### src/rtl/breadboard.sv
// Four-way intersection traffic-light controller: day rotation, night service, pedestrian and emergency phases.
// Optional NIGHT_ADAPTIVE_EN: night mode serves the direction with the most queued cars.
module breadboard #(
  parameter int DAY_TIME   = 20,
  parameter int NIGHT_TIME = 10,
  parameter int PED_TIME   = 15,
  parameter int EMG_TIME   = 25
) (
  input  logic        clk,
  input  logic        rst,
  input  logic [4:0]  hoursIn,
  input  logic        pedSignal,
  input  logic        emgSignal,
  input  logic [7:0]  emgLane,
  input  logic [63:0] lanes,
  output logic [7:0]  carLights,
  output logic [7:0]  walkLights,
  output logic [1:0]  trafficMode,
  output logic        dayNight,
  output logic [6:0]  currentCount
);

  typedef enum logic [1:0] {
    MODE_DAY   = 2'b00,
    MODE_NIGHT = 2'b01,
    MODE_PED   = 2'b10,
    MODE_EMG   = 2'b11
  } mode_e;

  typedef enum logic [1:0] {
    DIR_N = 2'd0,
    DIR_E = 2'd1,
    DIR_S = 2'd2,
    DIR_W = 2'd3
  } dir_e;

  localparam logic [6:0] DAY_LD   = 7'(DAY_TIME);
  localparam logic [6:0] NIGHT_LD = 7'(NIGHT_TIME);
  localparam logic [6:0] PED_LD   = 7'(PED_TIME);
  localparam logic [6:0] EMG_LD   = 7'(EMG_TIME);

  mode_e      mode_q, mode_d;
  dir_e       dir_q, dir_d;
  logic [6:0] cnt_q, cnt_d;
  logic [7:0] car_q, car_d;
  logic [7:0] walk_q, walk_d;
  logic       ped_q, ped_d;

  logic       is_zero;
  logic       emg_req;
  logic       ped_pend;
  dir_e       emg_sel;
  dir_e       night_dir;

  function automatic logic [7:0] dir_lights(input dir_e d);
    case (d)
      DIR_N:   dir_lights = 8'b0000_0011;
      DIR_E:   dir_lights = 8'b0000_1100;
      DIR_S:   dir_lights = 8'b0011_0000;
      default: dir_lights = 8'b1100_0000;
    endcase
  endfunction

  function automatic dir_e next_dir(input dir_e d);
    logic [1:0] t;
    t = d;
    next_dir = dir_e'(t + 2'd1);
  endfunction

  // Lowest set lane bit decides; checking lane pairs from bit 0 upward is equivalent.
  function automatic dir_e lane_dir(input logic [7:0] lane);
    if (|lane[1:0])      lane_dir = DIR_N;
    else if (|lane[3:2]) lane_dir = DIR_E;
    else if (|lane[5:4]) lane_dir = DIR_S;
    else                 lane_dir = DIR_W;
  endfunction

  assign dayNight = (hoursIn >= 5'd6) && (hoursIn <= 5'd17);
  assign is_zero  = (cnt_q == 7'd0);
  assign emg_req  = emgSignal && (|emgLane);
  assign ped_pend = ped_q | pedSignal;
  assign emg_sel  = lane_dir(emgLane);

`ifdef NIGHT_ADAPTIVE_EN
  logic [8:0] sum_n, sum_e, sum_s, sum_w, best_sum;
  dir_e       best_dir;

  // Strict comparisons keep ties on the earlier direction (N > E > S > W).
  always_comb begin
    sum_n    = {1'b0, lanes[63:56]} + {1'b0, lanes[55:48]};
    sum_e    = {1'b0, lanes[47:40]} + {1'b0, lanes[39:32]};
    sum_s    = {1'b0, lanes[31:24]} + {1'b0, lanes[23:16]};
    sum_w    = {1'b0, lanes[15:8]}  + {1'b0, lanes[7:0]};
    best_sum = sum_n;
    best_dir = DIR_N;
    if (sum_e > best_sum) begin
      best_sum = sum_e;
      best_dir = DIR_E;
    end
    if (sum_s > best_sum) begin
      best_sum = sum_s;
      best_dir = DIR_S;
    end
    if (sum_w > best_sum) begin
      best_sum = sum_w;
      best_dir = DIR_W;
    end
    night_dir = (best_sum != 9'd0) ? best_dir : next_dir(dir_q);
  end
`else
  logic unused_lanes;
  assign unused_lanes = ^lanes;
  assign night_dir    = next_dir(dir_q);
`endif

  // Emergency preempts any phase except a running emergency, which only reloads at zero.
  always_comb begin
    mode_d = mode_q;
    dir_d  = dir_q;
    car_d  = car_q;
    walk_d = walk_q;
    ped_d  = ped_pend;
    cnt_d  = is_zero ? cnt_q : cnt_q - 7'd1;
    if (emg_req && ((mode_q != MODE_EMG) || is_zero)) begin
      mode_d = MODE_EMG;
      dir_d  = emg_sel;
      car_d  = dir_lights(emg_sel);
      walk_d = 8'h00;
      cnt_d  = EMG_LD;
    end else if (is_zero) begin
      if (ped_pend) begin
        mode_d = MODE_PED;
        car_d  = 8'h00;
        walk_d = 8'hFF;
        cnt_d  = PED_LD;
        ped_d  = 1'b0;
      end else if (dayNight) begin
        mode_d = MODE_DAY;
        dir_d  = next_dir(dir_q);
        car_d  = dir_lights(next_dir(dir_q));
        walk_d = 8'h00;
        cnt_d  = DAY_LD;
      end else begin
        mode_d = MODE_NIGHT;
        dir_d  = night_dir;
        car_d  = dir_lights(night_dir);
        walk_d = 8'h00;
        cnt_d  = NIGHT_LD;
      end
    end
  end

  always_ff @(posedge clk or negedge rst) begin
    if (!rst) begin
      mode_q <= MODE_DAY;
      dir_q  <= DIR_W;
      cnt_q  <= 7'd0;
      car_q  <= 8'h00;
      walk_q <= 8'h00;
      ped_q  <= 1'b0;
    end else begin
      mode_q <= mode_d;
      dir_q  <= dir_d;
      cnt_q  <= cnt_d;
      car_q  <= car_d;
      walk_q <= walk_d;
      ped_q  <= ped_d;
    end
  end

  assign carLights    = car_q;
  assign walkLights   = walk_q;
  assign trafficMode  = mode_q;
  assign currentCount = cnt_q;

endmodule

### config.mk
export PLATFORM = ihp-sg13g2
export DESIGN_NAME = breadboard
export DESIGN_NICKNAME = d
export VERILOG_FILES = /design/src/rtl/breadboard.sv
export SDC_FILE = /design/constraint.sdc
export NUM_CORES = 1
export LEC_CHECK = 0
export ABC_AREA = 1
export BUFFER_PORTS_ARGS = -buffer_cell sg13g2_buf_2
export CORE_AREA = 35 35 102 105
export CTS_BUF_LIST = sg13g2_buf_16
export CTS_CLUSTER_DIAMETER = 30
export DETAILED_ROUTE_END_ITERATION = 16
export DIE_AREA = 0 0 137 140
export HOLD_SLACK_MARGIN = 0.02
export PLACE_DENSITY = 0.82
export SLEW_MARGIN = 10
export SYNTH_ARGS = -nofsm -noshare
export SYNTH_HDL_FRONTEND = slang
export SYNTH_SLANG_ARGS = --single-unit
### constraint.sdc
create_clock -name clk -period 2.39 [get_ports clk]
set_clock_uncertainty 0.1 [all_clocks]
set_input_delay 0.1195 -clock clk [delete_from_list [all_inputs] [get_ports clk]]
set_output_delay 0.1195 -clock clk [all_outputs]
set_load 0.1 [all_outputs]
==> results of run 1 <==
==> logic make-up (layout without fill, tap and decap cells) <==
kind of cell | count (synthesis) | count (layout) | share of synthesized area, %
simple gates | 60 | 60 | 29.3
buf+inv | 30 | 71 | 12.0
compound gates | 18 | 18 | 9.39
flops | 17 | 17 | 46.9
xor+xnor | 3 | 3 | 2.45
==> report_power, final <==
part / switching (mW) / total (mW) / internal (mW)
sequential: 0.0400 / 0.531 / 0.491
clock: 0.0985 / 0.406 / 0.308
combinational: 0.467 / 0.604 / 0.136
total: 0.606 / 1.54 / 0.935
==> through the flow <==
step	utilization, %	cell area, um^2
floorplan	-	1780
global placement	48.4	2070
detailed placement	48.4	2070
CTS	54.0	2320
global route	54.0	2320
finish	54.0	2320
==> final cells by class <==
cell class	instances	area share (%)
clock inverter	3	0.705
timing repair buffer	45	17.3
multi-input combinational	81	31.6
sequential	17	35.9
inverter	18	4.70
clock buffer	5	9.79
==> per-layer routing <==
layer / wire (um) / global-route usage [%] / up-vias
Metal2: 2690 / 8.73 / 424
Metal3: 1850 / 5.04 / 9
Metal5: 0 / 0 / -
Metal1: - / - / 498
Metal4: 32 / 0 / 0
==> synthesized netlist by cell type (all sizes together) (2+ instances only) <==
| library cell | n | area [um^2] |
|---|---|---|
| o21ai | 9 | 81.6 |
| a21oi | 7 | 63.5 |
| nand2 | 27 | 214 |
| nor2b | 3 | 30.8 |
| a22oi | 2 | 21.7 |
| nor2 | 12 | 94.3 |
| dfrbpq | 17 | 833 |
| inv | 18 | 109 |
| nand4 | 3 | 32.7 |
| xnor2 | 3 | 43.5 |
| buf | 12 | 103 |
| nand3 | 8 | 72.6 |
==> state kept, by name (all words and copies together) (netlist names) <==
signal        count
carLights         4
trafficMode       2
ped_q             1
currentCount      7
walkLights        1
dir_q             2
==> worst min path at each step <==
| stage | startpoint | end | slack (ps) |
|---|---|---|---|
| detailed placement | carLights[1] | carLights[1] | 190 |
| finish | rst | carLights[1] | 80 |
| global placement | walkLights[6] | walkLights[6] | 180 |
| floorplan | rst | carLights[1] | 120 |
| global route | rst | carLights[5] | 80 |
| CTS | rst | carLights[1] | 70 |
==> worst register-to-register path, stage by stage, from the launching register on <==
cell and delay, ps:
sg13g2_dfrbpq_1 210, sg13g2_nor2_2 100, sg13g2_nand3_1 200, sg13g2_nor2b_2 90, sg13g2_nand3_1 230, sg13g2_nand2_2 110, sg13g2_nand2_2 140, sg13g2_buf_1 180
sg13g2_nand3_1 60, sg13g2_nand2_1 50, sg13g2_nand2_1 40, sg13g2_nand2_1 40
==> metrics, run 1 <==
part of the Yosys area used for sequential elements 46.9%; Placement Setup Slack 706 ps; antenna violations before repair 0; net count of the mapped netlist 209; peak supply drop 6.01 mV; Critical Path, Cell by Cell nor2_2 > nand3_1 > nor2b_2 > nand3_1 > nand2_2 > nand2_2 > buf_1 > nand3_1 > nand2_1 > nand2_1 > nand2_1; Top Family by Delay on Critical Path simple AND/OR/NAND/NOR gates; root buffer cell sg13g2_buf_16; total clock buffers created by CTS 5; H-Tree Depth 2; worst setup slack after layout 712 ps; critical path peak fanout 8; maximum number of pins on one net before global-route repair 9; multi-input gate area in the final layout 731 um^2; start of the worst register-to-register path currentCount[0]; Gate Count Post-Synth 128; wire length of the first global-routing pass 6870 um; final setup violation count 0; crit start category flop; maximum buffer depth of the clock tree 2; data required time at the worst endpoint 2300 ps; post-route DRC violation count 0; Mapped Area 0.00178 mm^2; TritonCTS clock tree built; Worst EP arrival 1590 ps; result of the run finished, final reports clean; worst min-delay path class input port to asynchronous set/reset pin; Initial Utilization 41.4%; TritonCTS sink count 17; worst setup path category flop to flop; Clk Latency, worst-skew pair 130 ps; dominant synthesized flop cell sg13g2_dfrbpq_1; via/cell ratio 5.51; Syn. warnings 1; Peak Freq 596 MHz; post-layout net count 249; Final Power 1.54 mW; ratio of total power to cell area 665 mW/mm^2; Hold Violations, Final 0; critical path depth in cells 11; post-cts gate resize count 0; total negative setup slack 0 ps; count of filler cells inserted in the layout 253; delay of the slowest cell on the worst path 230 ps; total setup buffers inserted after CTS 0; area of the die 0.0192 mm^2; most common cell after layout, fill and taps aside sg13g2_buf_2; antenna violation net count after detailed routing 0; vias after detailed routing 931; number of synthesized register bits 17; max-slew violation total from the final report 0; reg2reg end carLights[6]; routed wire length 4570 um; Final Wtd Congestion 0.573; standard-cell row count 17; number of DRC markers in iteration 0 28; Avg Synthesized Cell Area 13.9 um^2; number of cells in the finished layout apart from fillers 169; launching element of the worst setup path currentCount[0]; standby leakage power 139 nW; register area 833 um^2; most frequent cells in the layout sg13g2_buf_2, sg13g2_nand2_1, sg13g2_inv_1; via count of the first global-routing pass 935; fraction of layout instances using a drive strength above 1 33.1%; CTS Hold Bufs 0; core region area 0.00429 mm^2; max-cap violation count 0; Overflow after GRT 0; count of input and output buffers 41; clock transition at the registers of the reported paths 20 ps; Final min period 1680 ps; wire length per cell after detailed routing 27.0 um; half-perimeter wire length after detailed placement 3990 um; number of max-fanout violations in the final report 0; Vert. Die Dim 140 um; worst setup path end carLights[6]; global-route total usage across every layer 3.33%; worst slack on hold paths 80.0 ps; kind of end point of the critical path flop; Die X-Extent 137 um; count of pins on the block boundary 107; total buffers and inverters traversed by the critical path 1; Area growth, synth to finish 30.4%; headroom to the max-slew limit 87.9%; cell at the slowest stage of the critical path sg13g2_nand3_1; diode insertion count for antenna repair 0; RSZ-0062 raised after global routing false; number of unique standard cell types used by synthesis 24; number of optimization iterations in the first detailed-route pass 4; transition time of the tightest slew-check pin 302 ps; count of cells along the worst register-to-register path 11; final critical-path share of the clock period 70.2%; Well-Tap Cells 0; r2r setup slk 710 ps; post-placement cell count 161
Power figures use the tool's default switching activity.
==> run 2, diff against run 1 <==
--- a/config.mk
+++ b/config.mk
@@ -7,13 +7,13 @@
 export LEC_CHECK = 0
 export ABC_AREA = 1
 export BUFFER_PORTS_ARGS = -buffer_cell sg13g2_buf_2
-export CORE_AREA = 35 35 102 105
+export CORE_AREA = 35 35 108 111
 export CTS_BUF_LIST = sg13g2_buf_16
 export CTS_CLUSTER_DIAMETER = 30
 export DETAILED_ROUTE_END_ITERATION = 16
-export DIE_AREA = 0 0 137 140
+export DIE_AREA = 0 0 143 146
 export HOLD_SLACK_MARGIN = 0.02
-export PLACE_DENSITY = 0.82
+export PLACE_DENSITY = 0.74
 export SLEW_MARGIN = 10
 export SYNTH_ARGS = -nofsm -noshare
 export SYNTH_HDL_FRONTEND = slang
==> constraint.sdc (replaced) <==
create_clock -name clk -period 1.5 [get_ports clk]
set_clock_uncertainty 0.1 [all_clocks]
set_input_delay 0.075 -clock clk [delete_from_list [all_inputs] [get_ports clk]]
set_output_delay 0.075 -clock clk [all_outputs]
set_load 0.1 [all_outputs]
==> run 2 against run 1 <==
Net effect: cell count increased by 6.5%; die area rose by 8.9%; sequential power grew 61%; core utilization shrank 7.7 points; global-route usage decreased by 0.48 points; flip-flop and latch count stayed put; register-to-register slack lost 630 ps.
==> metrics, run 2 (synthesis gave the netlist of run 1 again) <==
Placement Setup Slack 59.2 ps; standby leakage power 192 nW; worst setup slack after layout 85.9 ps; total clock buffers created by CTS 5; Peak Freq 707 MHz; maximum number of pins on one net before global-route repair 9; critical path peak fanout 6; Hold Violations, Final 0; net switching component of the power 0.970 mW; post-layout net count 260; half-perimeter wire length after detailed placement 3810 um; Overflow after GRT 0; Die X-Extent 143 um; number of DRC markers in iteration 0 25; Final Wtd Congestion 0.546; Well-Tap Cells 0; kind of end point of the critical path flop; TritonCTS sink count 17; peak supply drop 3.57 mV; Internal Power 1.53 mW; core region area 0.00524 mm^2; standard-cell row count 19; vias after detailed routing 953; crit start category flop; via/cell ratio 5.29; total negative setup slack 0 ps; switch share 38.8%; most common cell after layout, fill and taps aside sg13g2_buf_2; count of filler cells inserted in the layout 321; Clk Latency, worst-skew pair 130 ps; wire length of the first global-routing pass 6410 um; result of the run finished, final reports clean; headroom to the max-slew limit 87.0%; final critical-path share of the clock period 94.3%; global-route total usage across every layer 2.86%; via count of the first global-routing pass 938; antenna violations before repair 0; final setup violation count 0; clock transition at the registers of the reported paths 20 ps; wire length per cell after detailed routing 25.3 um; transition time of the tightest slew-check pin 327 ps; start of the worst register-to-register path currentCount[0]; RSZ-0062 raised after global routing true; number of optimization iterations in the first detailed-route pass 4; post-route DRC violation count 0; data required time at the worst endpoint 1420 ps; Area growth, synth to finish 36.8%; diode insertion count for antenna repair 0; worst min-delay path class input port to asynchronous set/reset pin; Final min period 1410 ps; number of max-fanout violations in the final report 0; Initial Utilization 33.9%; count of pins on the block boundary 107; area of the die 0.0209 mm^2; count of input and output buffers 41; max-cap violation count 0; combinational power share 39.8%; H-Tree Depth 2; maximum buffer depth of the clock tree 2; max-slew violation total from the final report 0; TritonCTS clock tree built; max reg flops 7; routed wire length 4550 um; worst setup path category flop to flop; fraction of layout instances using a drive strength above 1 35.0%; clock network power share 25.9%; antenna violation net count after detailed routing 0; most frequent cells in the layout sg13g2_buf_2, sg13g2_nand2_1, sg13g2_inv_1; launching element of the worst setup path currentCount[0]; Worst EP arrival 1330 ps; ratio of total power to cell area 1030 mW/mm^2; proportion of power drawn by flip-flops and latches 34.3%; Vert. Die Dim 146 um; root buffer cell sg13g2_buf_16
[run 2: worst paths after layout]
path | to | slack [ps] | depth (start not counted)
min | currentCount[0] | 70 | 1
min in group clk | ped_q | 140 | 3
max | currentCount[2] | 90 | 11
max reg2reg | currentCount[2] | 90 | 11
min reg2reg | walkLights[6] | 180 | 2
max in group asynchronous | trafficMode[0] | 950 | 2
[run 2: layer usage]
| metal | up-vias | track usage, % | routed length (um) |
|---|---|---|---|
| Metal1 | 519 | - | - |
| Metal2 | 413 | 6.58 | 2310 |
| Metal3 | 21 | 4.98 | 2130 |
| Metal4 | 0 | 0 | 110 |
| Metal5 | - | 0 | 0 |
[run 2: area by class of cell]
cell class / instances / area (um^2) / share of cell area, %
Clock inverter: 3 / 16.3 / 0.672
Sequential cell: 17 / 840 / 34.6
Inverter: 18 / 109 / 4.48
Clock buffer: 5 / 227 / 9.34
Timing Repair Buffer: 56 / 506 / 20.8
Multi-Input combinational cell: 81 / 731 / 30.1
[run 2: stage by stage]
step / hold WS (ps) / power, mW / cells / area, um^2 / util, %
global route: 75.3 / 2.60 / 180 / 2430 / 46.4
detailed placement: 181 / 1.83 / 165 / 2110 / 40.3
CTS: 69.9 / 2.49 / 173 / 2360 / 44.9
floorplan: 72.0 / 1.64 / 128 / 1780 / -
finish: 69.1 / 2.50 / 180 / 2430 / 46.4
global placement: 177 / 1.81 / 165 / 2110 / 40.3
[run 2: critical path, cell delays in order, from the launching register on]
cell and delay (ps):
sg13g2_dfrbpq_2 200, sg13g2_nor2_2 70, sg13g2_nand3_1 140, sg13g2_nor2b_2 80, sg13g2_nand3_1 110, sg13g2_buf_4 110, sg13g2_nand2_2 50, sg13g2_nand2_2 130
sg13g2_buf_1 110, sg13g2_nand2_2 40, sg13g2_o21ai_1 90, sg13g2_and2_1 90
[run 2: power by group through the flow]
stage                     logic [mW]  registers, mW  clock network, mW
after floorplan                0.453           1.19                  0
after global placement         0.957          0.857                  0
after detailed placement       0.968          0.860                  0
after CTS                      0.975          0.858              0.655
after global routing            1.06          0.868              0.674
final                          0.995          0.857              0.647
[run 2: what timing repair did]
item	in CTS	in global routing
hold buffers	0	0
endpoints found under the setup margin	0	13
resized for setup	0	2
setup buffers	0	7
==> run 3, diff against run 2 <==
--- a/config.mk
+++ b/config.mk
@@ -7,13 +7,13 @@
 export LEC_CHECK = 0
 export ABC_AREA = 1
 export BUFFER_PORTS_ARGS = -buffer_cell sg13g2_buf_2
-export CORE_AREA = 35 35 108 111
+export CORE_AREA = 35 35 105 108
 export CTS_BUF_LIST = sg13g2_buf_16
 export CTS_CLUSTER_DIAMETER = 30
 export DETAILED_ROUTE_END_ITERATION = 16
-export DIE_AREA = 0 0 143 146
+export DIE_AREA = 0 0 140 143
 export HOLD_SLACK_MARGIN = 0.02
-export PLACE_DENSITY = 0.74
+export PLACE_DENSITY = 0.76
 export SLEW_MARGIN = 10
 export SYNTH_ARGS = -nofsm -noshare
 export SYNTH_HDL_FRONTEND = slang
==> constraint.sdc (replaced) <==
create_clock -name clk -period 1.38 [get_ports clk]
set_clock_uncertainty 0.1 [all_clocks]
set_input_delay 0.069 -clock clk [delete_from_list [all_inputs] [get_ports clk]]
set_output_delay 0.069 -clock clk [all_outputs]
set_load 0.1 [all_outputs]
==> run 3 against run 2 <==
Net effect: sequential share of layout area shrank 0.56 points; via count is 3.7% higher; wire length increased by 4.0%; combinational power grew 11%.
==> metrics, run 3 (synthesis gave the netlist of run 1 again) <==
via count of the first global-routing pass 948; H-Tree Depth 2; maximum buffer depth of the clock tree 2; top routing layer in use Metal4; transition time of the tightest slew-check pin 227 ps; Top Family by Delay on Critical Path simple AND/OR/NAND/NOR gates; routed wire length 4730 um; number of max-fanout violations in the final report 0; worst setup slack after layout 95.7 ps; TritonCTS clock tree built; data required time at the worst endpoint 1290 ps; max reg flops 7; total buffers and inverters traversed by the critical path 4; Metal3 wire len 1860 um; clock network power share 25.8%; total clock buffers created by CTS 5; standard-cell row count 18; Well-Tap Cells 0; Peak Freq 779 MHz; half-perimeter wire length after detailed placement 3990 um; Final Power 2.73 mW; critical path peak fanout 7; proportion of power drawn by flip-flops and latches 33.8%; wire length of the first global-routing pass 6670 um; Placement Setup Slack 0.593 ps; final critical-path share of the clock period 93.1%; count of filler cells inserted in the layout 277; Critical Path, Cell by Cell inv_1 > nand3_1 > nor2b_2 > nand3_1 > nand2_2 > nand2_2 > buf_4 > inv_4 > nor2_2 > inv_4 > nand2_1 > nand2_1; fraction of layout instances using a drive strength above 1 36.2%; antenna violation net count after detailed routing 0; start of the worst register-to-register path currentCount[2]; root buffer cell sg13g2_buf_16; count of cells along the worst register-to-register path 12; cell at the slowest stage of the critical path sg13g2_dfrbpq_2; most common cell after layout, fill and taps aside sg13g2_buf_2; kind of end point of the critical path flop; Initial Utilization 37.5%; CTS Hold Bufs 0; worst slack on hold paths 55.8 ps; post-layout net count 265; max-cap violation count 0; antenna violations before repair 0; peak supply drop 6.30 mV; net switching component of the power 1.06 mW; Final min period 1280 ps; TritonCTS sink count 17; Internal Power 1.67 mW; Final Wtd Congestion 0.526; area of the die 0.0200 mm^2; via/cell ratio 5.34; worst min-delay path class input port to asynchronous set/reset pin; number of optimization iterations in the first detailed-route pass 4; reg2reg end carLights[6]; core region area 0.00474 mm^2; Overflow after GRT 0; Area growth, synth to finish 39.0%; worst setup path category flop to flop; Worst EP arrival 1200 ps; Hold Violations, Final 0; most frequent cells in the layout sg13g2_buf_2, sg13g2_nand2_1, sg13g2_inv_1, sg13g2_buf_1, sg13g2_dfrbpq_1; count of input and output buffers 41; diode insertion count for antenna repair 0; r2r setup slk 100 ps; RSZ-0062 raised after global routing false; headroom to the max-slew limit 91.0%; utilization after layout 52.1%; result of the run finished, final reports clean; number of DRC markers in iteration 0 49; switch share 38.9%; crit start category flop; ratio of total power to cell area 1100 mW/mm^2; total negative setup slack 0 ps; Clk Latency, worst-skew pair 130 ps; vias after detailed routing 988; delay of the slowest cell on the worst path 180 ps; post-route Metal2 wirelength 2720 um; Die X-Extent 140 um; combinational power share 40.4%; count of pins on the block boundary 107; post-route DRC violation count 0; final setup violation count 0; global-route total usage across every layer 3.20%; max-slew violation total from the final report 0; wire length per cell after detailed routing 25.6 um; clock transition at the registers of the reported paths 20 ps; DR WL Metal4 151 um; standby leakage power 159 nW; maximum number of pins on one net before global-route repair 9; Vert. Die Dim 143 um
-- run 3: cell count changes in the layout (fill, tap and decap cells not counted), sizes merged --
cell / previous run / this run
buf: 61 / 66
-- run 3: power groups by stage --
stage	Combinational [mW]	Clock (mW)	Sequential, mW
global route	1.17	0.730	0.933
CTS	1.10	0.713	0.923
detailed placement	1.09	0	0.926
floorplan	0.498	0	1.29
finish	1.10	0.705	0.921
global placement	1.07	0	0.923
-- run 3: timing repair --
| action | CTS | global route |
|---|---|---|
| pin swaps | 1 | 2 |
| setup endpoints to repair | 1 | 9 |
| gates resized for setup | 0 | 2 |
| setup buffers | 1 | 6 |
| cloned | 0 | 0 |
| hold endpoints to repair | 0 | 0 |
-- run 3: metal layers --
layer | GRT usage, % | vias up
Metal5 | 0 | -
Metal4 | 0 | 0
Metal3 | 4.84 | 31
Metal2 | 8.36 | 429
Metal1 | - | 528
-- run 3: cell type report --
cell class	instances	area (um^2)	area share, %
Clock buffer	5	227	9.18
Clock inverter	3	16.3	0.661
Inverter	18	111	4.48
Multi-Input combinational cell	81	749	30.3
Sequential cell	17	840	34.0
Timing Repair Buffer	61	526	21.3
-- run 3: worst max-delay path by stage --
stage                    start         endpoint  slack, ps  depth (start not counted)
2_1_floorplan  currentCount[0]  currentCount[2]       -140                         10
3_3_place_gp   currentCount[2]  currentCount[2]         50                         10
3_5_place_dp   currentCount[2]  currentCount[2]        0.6                         10
4_1_cts        currentCount[2]  currentCount[2]          5                         10
5_1_grt        currentCount[2]     carLights[6]          5                         12
6_report       currentCount[2]     carLights[6]        100                         12
-- run 3: metrics by stage --
stage	cells	instance area, um^2
after detailed placement	170	2160
after global routing	185	2470
final	185	2470
after global placement	170	2160
after floorplan	128	1800
after CTS	179	2410
